$ cat src/rtl/matrix_pkg.sv
`default_nettype none
// ============================================================================
// Module      : matrix_pkg
// Description : Shared geometry, default rotation period and the
//               commit-state type for the LED matrix frame buffer.
// Revision    : 1.0 - initial release
// ============================================================================
package matrix_pkg;

  // Geometry of the matrix the scanner drives
  localparam int MATRIX_ROWS = 8;
  localparam int MATRIX_COLS = 8;

  // 10 Hz rotation tick at a 27 MHz system clock
  localparam int DEFAULT_ROT_DIV = 2700000;

  // IDLE accepts writes; PENDING waits for the next frame boundary to swap
  typedef enum logic [0:0] {
    ST_IDLE    = 1'b0,
    ST_PENDING = 1'b1
  } fb_state_t;

endpackage
`default_nettype wire

$ cat src/rtl/matrix_frame_buffer_if.sv
`default_nettype none
// ============================================================================
// Module      : matrix_frame_buffer_if
// Description : Row-write / commit / frame-sync bundle between a frame
//               producer and the matrix frame buffer.
// Revision    : 1.0 - initial release
// ============================================================================
interface matrix_frame_buffer_if;
  import matrix_pkg::*;

  logic                               wr_valid;
  logic                               wr_ready;
  logic [2:0]                         wr_row;
  logic [MATRIX_COLS-1:0]             wr_data;
  logic                               commit;
  logic                               frame_start;
  logic                               rot_en;
  logic                               busy;
  logic [MATRIX_ROWS*MATRIX_COLS-1:0] led_data;

  // Producer / scanner side
  modport master (
    output wr_valid, wr_row, wr_data, commit, frame_start, rot_en,
    input  wr_ready, busy, led_data
  );

  // Frame buffer side
  modport slave (
    input  wr_valid, wr_row, wr_data, commit, frame_start, rot_en,
    output wr_ready, busy, led_data
  );

endinterface
`default_nettype wire

$ cat src/rtl/matrix_tick_gen.sv
`default_nettype none
// ============================================================================
// Module      : matrix_tick_gen
// Description : Free-running divider producing a one-cycle tick every
//               ROT_DIV cycles while enabled; parked at zero when disabled.
// Revision    : 1.0 - initial release
// ============================================================================
module matrix_tick_gen
  import matrix_pkg::*;
#(
  parameter int ROT_DIV = DEFAULT_ROT_DIV
) (
  input  wire  sys_clock,
  input  wire  sys_reset,
  input  wire  enable,
  output logic tick
);

  localparam int            CW     = (ROT_DIV > 1) ? $clog2(ROT_DIV) : 1;
  localparam logic [CW-1:0] C_LAST = CW'(ROT_DIV - 1);

  logic [CW-1:0] r_count;

  // Count 0..ROT_DIV-1 while enabled, wrap on the last value, hold at 0 otherwise
  always_ff @(posedge sys_clock or posedge sys_reset) begin
    if (sys_reset) begin
      r_count <= '0;
    end else if (!enable) begin
      r_count <= '0;
    end else if (r_count == C_LAST) begin
      r_count <= '0;
    end else begin
      r_count <= r_count + 1'b1;
    end
  end

  assign tick = enable && (r_count == C_LAST);

endmodule
`default_nettype wire

$ cat src/rtl/matrix_frame_buffer.sv
`default_nettype none
// ============================================================================
// Module      : matrix_frame_buffer
// Description : Double-buffered 8x8 LED frame store. Rows are written into
//               the back bank; a commit publishes it to the front bank at the
//               next frame boundary so the scanner never shows a torn frame.
//               The front bank can optionally rotate left on a slow tick.
// Revision    : 1.0 - initial release
// ============================================================================
module matrix_frame_buffer
  import matrix_pkg::*;
#(
  parameter int ROT_DIV = DEFAULT_ROT_DIV,
  parameter int ROWS    = MATRIX_ROWS,
  parameter int COLS    = MATRIX_COLS
) (
  input  wire                   sys_clock,
  input  wire                   sys_reset,
  matrix_frame_buffer_if.slave  bus
);

  // The 3-bit row index and 8-bit row bus only make sense for an 8x8 matrix
  if (ROWS != MATRIX_ROWS || COLS != MATRIX_COLS) begin : g_bad_geometry
    $error("matrix_frame_buffer supports only an 8x8 matrix");
  end

  fb_state_t       r_state;
  fb_state_t       w_state_next;
  logic [COLS-1:0] r_back  [ROWS];
  logic [COLS-1:0] r_front [ROWS];
  logic            w_tick;
  logic            w_wr_fire;
  logic            w_swap;

  matrix_tick_gen #(
    .ROT_DIV (ROT_DIV)
  ) u_tick_gen (
    .sys_clock (sys_clock),
    .sys_reset (sys_reset),
    .enable    (bus.rot_en),
    .tick      (w_tick)
  );

  // Commit state register
  always_ff @(posedge sys_clock or posedge sys_reset) begin
    if (sys_reset) begin
      r_state <= ST_IDLE;
    end else begin
      r_state <= w_state_next;
    end
  end

  // Next state and handshake outputs; a frame_start seen in IDLE never swaps
  always_comb begin
    w_state_next = r_state;
    bus.wr_ready = 1'b0;
    bus.busy     = 1'b0;
    w_wr_fire    = 1'b0;
    w_swap       = 1'b0;
    case (r_state)
      ST_IDLE: begin
        bus.wr_ready = 1'b1;
        w_wr_fire    = bus.wr_valid;
        if (bus.commit) begin
          w_state_next = ST_PENDING;
        end
      end
      ST_PENDING: begin
        bus.busy = 1'b1;
        if (bus.frame_start) begin
          w_swap       = 1'b1;
          w_state_next = ST_IDLE;
        end
      end
      default: w_state_next = ST_IDLE;
    endcase
  end

  // Back bank takes accepted row writes; writes during PENDING are dropped
  always_ff @(posedge sys_clock or posedge sys_reset) begin
    if (sys_reset) begin
      for (int i = 0; i < ROWS; i++) begin
        r_back[i] <= '0;
      end
    end else if (w_wr_fire) begin
      r_back[bus.wr_row] <= bus.wr_data;
    end
  end

  // Front bank: swap has priority over a coincident rotation tick
  always_ff @(posedge sys_clock or posedge sys_reset) begin
    if (sys_reset) begin
      for (int i = 0; i < ROWS; i++) begin
        r_front[i] <= '0;
      end
    end else if (w_swap) begin
      for (int i = 0; i < ROWS; i++) begin
        r_front[i] <= r_back[i];
      end
    end else if (w_tick) begin
      for (int i = 0; i < ROWS; i++) begin
        r_front[i] <= {r_front[i][COLS-2:0], r_front[i][COLS-1]};
      end
    end
  end

  // Flatten the front bank for the scanner, row r on bits [8r+7:8r]
  always_comb begin
    bus.led_data = '0;
    for (int r = 0; r < ROWS; r++) begin
      bus.led_data[r*COLS +: COLS] = r_front[r];
    end
  end

endmodule
`default_nettype wire

$ cat src/flat_wrapper.sv
// flat-port wrapper written by rule: the top's interface ports become plain ports
module matrix_frame_buffer_flat import matrix_pkg::*;
#(
  parameter int ROT_DIV = DEFAULT_ROT_DIV,
  parameter int ROWS    = MATRIX_ROWS,
  parameter int COLS    = MATRIX_COLS
)
  (sys_clock, sys_reset, bus_wr_valid, bus_wr_row, bus_wr_data, bus_commit, bus_frame_start, bus_rot_en, bus_wr_ready, bus_busy, bus_led_data);
  matrix_frame_buffer_if bus_i ();
  input  wire sys_clock;
  input  wire sys_reset;
  input wire logic [$bits(bus_i.wr_valid)-1:0] bus_wr_valid;
  input wire logic [$bits(bus_i.wr_row)-1:0] bus_wr_row;
  input wire logic [$bits(bus_i.wr_data)-1:0] bus_wr_data;
  input wire logic [$bits(bus_i.commit)-1:0] bus_commit;
  input wire logic [$bits(bus_i.frame_start)-1:0] bus_frame_start;
  input wire logic [$bits(bus_i.rot_en)-1:0] bus_rot_en;
  output wire logic [$bits(bus_i.wr_ready)-1:0] bus_wr_ready;
  output wire logic [$bits(bus_i.busy)-1:0] bus_busy;
  output wire logic [$bits(bus_i.led_data)-1:0] bus_led_data;
  assign bus_i.wr_valid = bus_wr_valid;
  assign bus_i.wr_row = bus_wr_row;
  assign bus_i.wr_data = bus_wr_data;
  assign bus_i.commit = bus_commit;
  assign bus_i.frame_start = bus_frame_start;
  assign bus_i.rot_en = bus_rot_en;
  assign bus_wr_ready = bus_i.wr_ready;
  assign bus_busy = bus_i.busy;
  assign bus_led_data = bus_i.led_data;
  matrix_frame_buffer #(.ROT_DIV(ROT_DIV), .ROWS(ROWS), .COLS(COLS)) u_core (.sys_clock(sys_clock), .sys_reset(sys_reset), .bus(bus_i));
endmodule
$ cat config.mk
export PLATFORM = ihp-sg13g2
export DESIGN_NAME = matrix_frame_buffer_flat
export DESIGN_NICKNAME = d
export VERILOG_FILES = /design/src/rtl/matrix_pkg.sv /design/src/rtl/matrix_frame_buffer_if.sv /design/src/rtl/matrix_tick_gen.sv /design/src/rtl/matrix_frame_buffer.sv /design/src/flat_wrapper.sv
export SDC_FILE = /design/constraint.sdc
export NUM_CORES = 1
export LEC_CHECK = 0
export BUFFER_PORTS_ARGS = -buffer_cell sg13g2_buf_2
export CAP_MARGIN = 20
export CORE_AREA = 24 24 179 182
export DETAILED_ROUTE_END_ITERATION = 10
export DIE_AREA = 0 0 203 206
export PLACE_DENSITY = 0.76
export SLEW_MARGIN = 25
export SYNTH_ARGS = -nofsm -noshare
export SYNTH_HDL_FRONTEND = slang
export SYNTH_SLANG_ARGS = --single-unit
$ cat constraint.sdc
create_clock -name sys_clock -period 8.3 [get_ports sys_clock]
set_clock_uncertainty 0.05 [all_clocks]
set_input_delay 1.245 -clock sys_clock [delete_from_list [all_inputs] [get_ports sys_clock]]
set_output_delay 1.245 -clock sys_clock [all_outputs]
set_load 0.05 [all_outputs]
==> key figures <==
Logic synthesis
  – Synth area leader: dfrbpq_1
  – Post-synth net total: about 730
  – Synthesized flop and latch total: approximately 150
  – Post-Syn Area: 12900 um2
  – YS warnings: 1
  – Cells after synthesis: around 710
  – Commonest register cell after synthesis: dfrbpq_1
  – Avg Inst Size Synth: around 18 um2
  – Synth cell types: 30
  – Synth area leaders: dfrbpq_1, and4_1, a221oi_1
  – Synth top area share: 57.2%
  – Sequential-to-total area share from yosys stat: between 50% and 60%

Floorplan
  – Tap Cells: 0
  – Core Box Area: between 20000 and 25000 um2
  – FP Rows: 41
  – Initial Util: between 50% and 60%
  – Die height: 206 um
  – DIE AREA: 41800 um2
  – # IOs: 83
  – Die width: between 200 and 250 um

Final layout
  – Final Non-Filler Cells: slightly below 900
  – # nets final: 898
  – Layout area overhead: 19.0%
  – Commonest non-fill, non-tap cell in the layout: dfrbpq_1
  – N_diodes: 0
  – Share of layout cells above drive strength 1: between 15 and 20%
  – Commonest non-fill, non-tap cells in the layout: dfrbpq_1, buf_1, buf_2

Clock network
  – CTS tree: done
  – Number of buffers created by CTS: just under 50
  – CTS sink cnt: about 150
  – Root buf cell: buf_8
  – Post-CTS Resized: 0
  – Clock latency on the worst-skew pair: approximately 0.37 ns
  – Hold_buf cts: 0
  – Clock slew at reported path FFs: about 0.02 ns
  – Longest Clk Path Bufs: 3
  – Post-CTS setup buffer count: 0
  – CTS H-tree lvls: 5

Routing
  – Pre-antenna DRT Iters: 5
  – Final WL: ~27 mm
  – Number of DRC markers in iteration 0: between 300 and 400
  – Post-DR wirelength/cell: roughly 30 um
  – Routed Antenna Nets: 0
  – DRC errors left: 0
  – Vias/cell: just under 7
  – Via count: between 6000 and 7000

Critical path
  – Critical Path Start: bus_rot_en
  – Crit path kind: in -> reg
  – Worst setup SP type: primary input
  – Max FO, Critical Path: 8
  – Required time worst endpoint: 8.49 ns
  – CP Data Arrival Time: roughly 2.8 ns
  – Reg-to-reg startpoint: u_core.u_tick_gen.r_count[0]
  – CP Capture Type: flip-flop

Timing
  – Final worst path period share: about a third
  – Fmax: 0.378 GHz
  – Fin crit period: ~2.6 ns
  – Headroom to the max-slew limit: between 80% and 90%
  – Pins over their fanout limit: 1
  – Fin Setup TNS: 0 ns
  – Final setup fails: 0
  – RSZ-0062 raised after global routing: no
  – Final Hold Viols: 0
  – Slew Limit Fails: 0
  – Least-Margin Pin Slew: 0.463 ns

Global route
  – Vias in the first global route: 6132
  – Overall global routing resource usage: 8.66%
  – GRT overflow: 0
  – Largest net degree at the start of global routing: 17
  – First-pass GRT wire length: between 40 and 50 mm
  – Initial antenna violation count: 0

Placed design
  – # port buffers: 82
  – Cells after DPL: 830
  – GPL Wtd Cong: 0.517
  – DP HPWL: ~20 mm

Pwr
  – P_leak: approximately 650 nW
  – Worst vdd ir: between 2000 and 3000 uV
  – PwrDens: roughly 170 nW/um2

Run status
  – Failing checks: fanout limit
  – Run status: complete, but fails checks

Job
  – Total of max-cap violations: 0

Min path
  – Hold Path Class: reg -> reg
  – Hold_sp: u_core.r_back[28]
-- area by class of cell --
| class | count | area, um2 |
|---|---|---|
| clock buffer | 49 | 1500 |
| clock inverter | 9 | 49.0 |
| fill | 1111 | 8560 |
| inverter | 68 | 370 |
| multi-input combinational | 422 | 4550 |
| sequential | 151 | 7400 |
| timing repair buffer | 189 | 1520 |
-- cell families after synthesis --
family                    after synthesis  synth area share, %
DFF                                   151                 57.2
AOI/OAI and AO/OA                     193                 16.2
buffers and inverters                 139                 7.63
muxes                                   2                0.281
xor gates and xnor gates               20                 2.24
and+or+nand+nor                       207                 16.5
-- report_power, final --
group	total [W]	switching [W]	internal [W]
registers	0.00131	0.0000744	0.00124
clock network	0.000821	0.000247	0.000574
logic	0.000454	0.000319	0.000135
total	0.00258	0.000640	0.00194
-- synthesized netlist by cell type, types with 6 or more instances --
cell and number:
o21ai_1 64, a21oi_1 65, dfrbpq_1 151, buf_2 8, buf_4 12, nand2_1 74
buf_1 51, nor2_1 30, and4_1 65, xor2_1 14, xnor2_1 6, nand4_1 9
a221oi_1 62, inv_1 68
-- critical path: stages --
cell and delay (ns):
buf_2 0.11, inv_1 0.13, nor4_1 0.20, nand4_1 0.35
buf_1 0.23, buf_1 0.16, buf_1 0.16, a221oi_1 0.20
a21oi_1 0.06
-- registers in the layout, summed over array words and instances, names as in the netlist --
register                   cells
u_core.r_state                 1
u_core.u_tick_gen.r_count     22
u_core.r_back                 64
u_core.bus.led_data           64
-- per-stage QoR --
stage / setup slack (ns) / area [um2] / power (W) / utilization, % / hold WS (ns)
after global placement: 5.43 / 13800 / 0.00176 / 57.8 / 0.231
after CTS: 5.70 / 15400 / 0.00260 / 64.3 / 0.238
after global routing: 5.54 / 15400 / 0.00267 / 64.3 / 0.253
after detailed placement: 5.33 / 13800 / 0.00177 / 57.8 / 0.236
after floorplan: 4.22 / 12900 / 0.00161 / - / 0.223
final: 5.65 / 15400 / 0.00258 / 64.3 / 0.247
-- per-layer routing --
metal | up-vias | GRT usage (%) | routed length (um)
Metal1 | 3020 | - | -
Metal2 | 2848 | 21.7 | 14200
Metal5 | - | 0 | 13
Metal4 | 4 | 0.298 | 1010
Metal3 | 203 | 13.6 | 11900
-- final timing paths --
kind | end | slack (ns) | cells past startpoint
worst min-delay path | u_core.bus.led_data[36] | 0.25 | 2
worst max-delay path | u_core.bus.led_data[59] | 5.65 | 9
worst min register to register | u_core.bus.led_data[36] | 0.25 | 2
worst max register to register | u_core.bus.led_data[59] | 6.09 | 9
min in group asynchronous | u_core.bus.led_data[9] | 1.19 | 2
max in group asynchronous | u_core.r_back[12] | 5.75 | 7
Power figures use the tool's default switching activity.
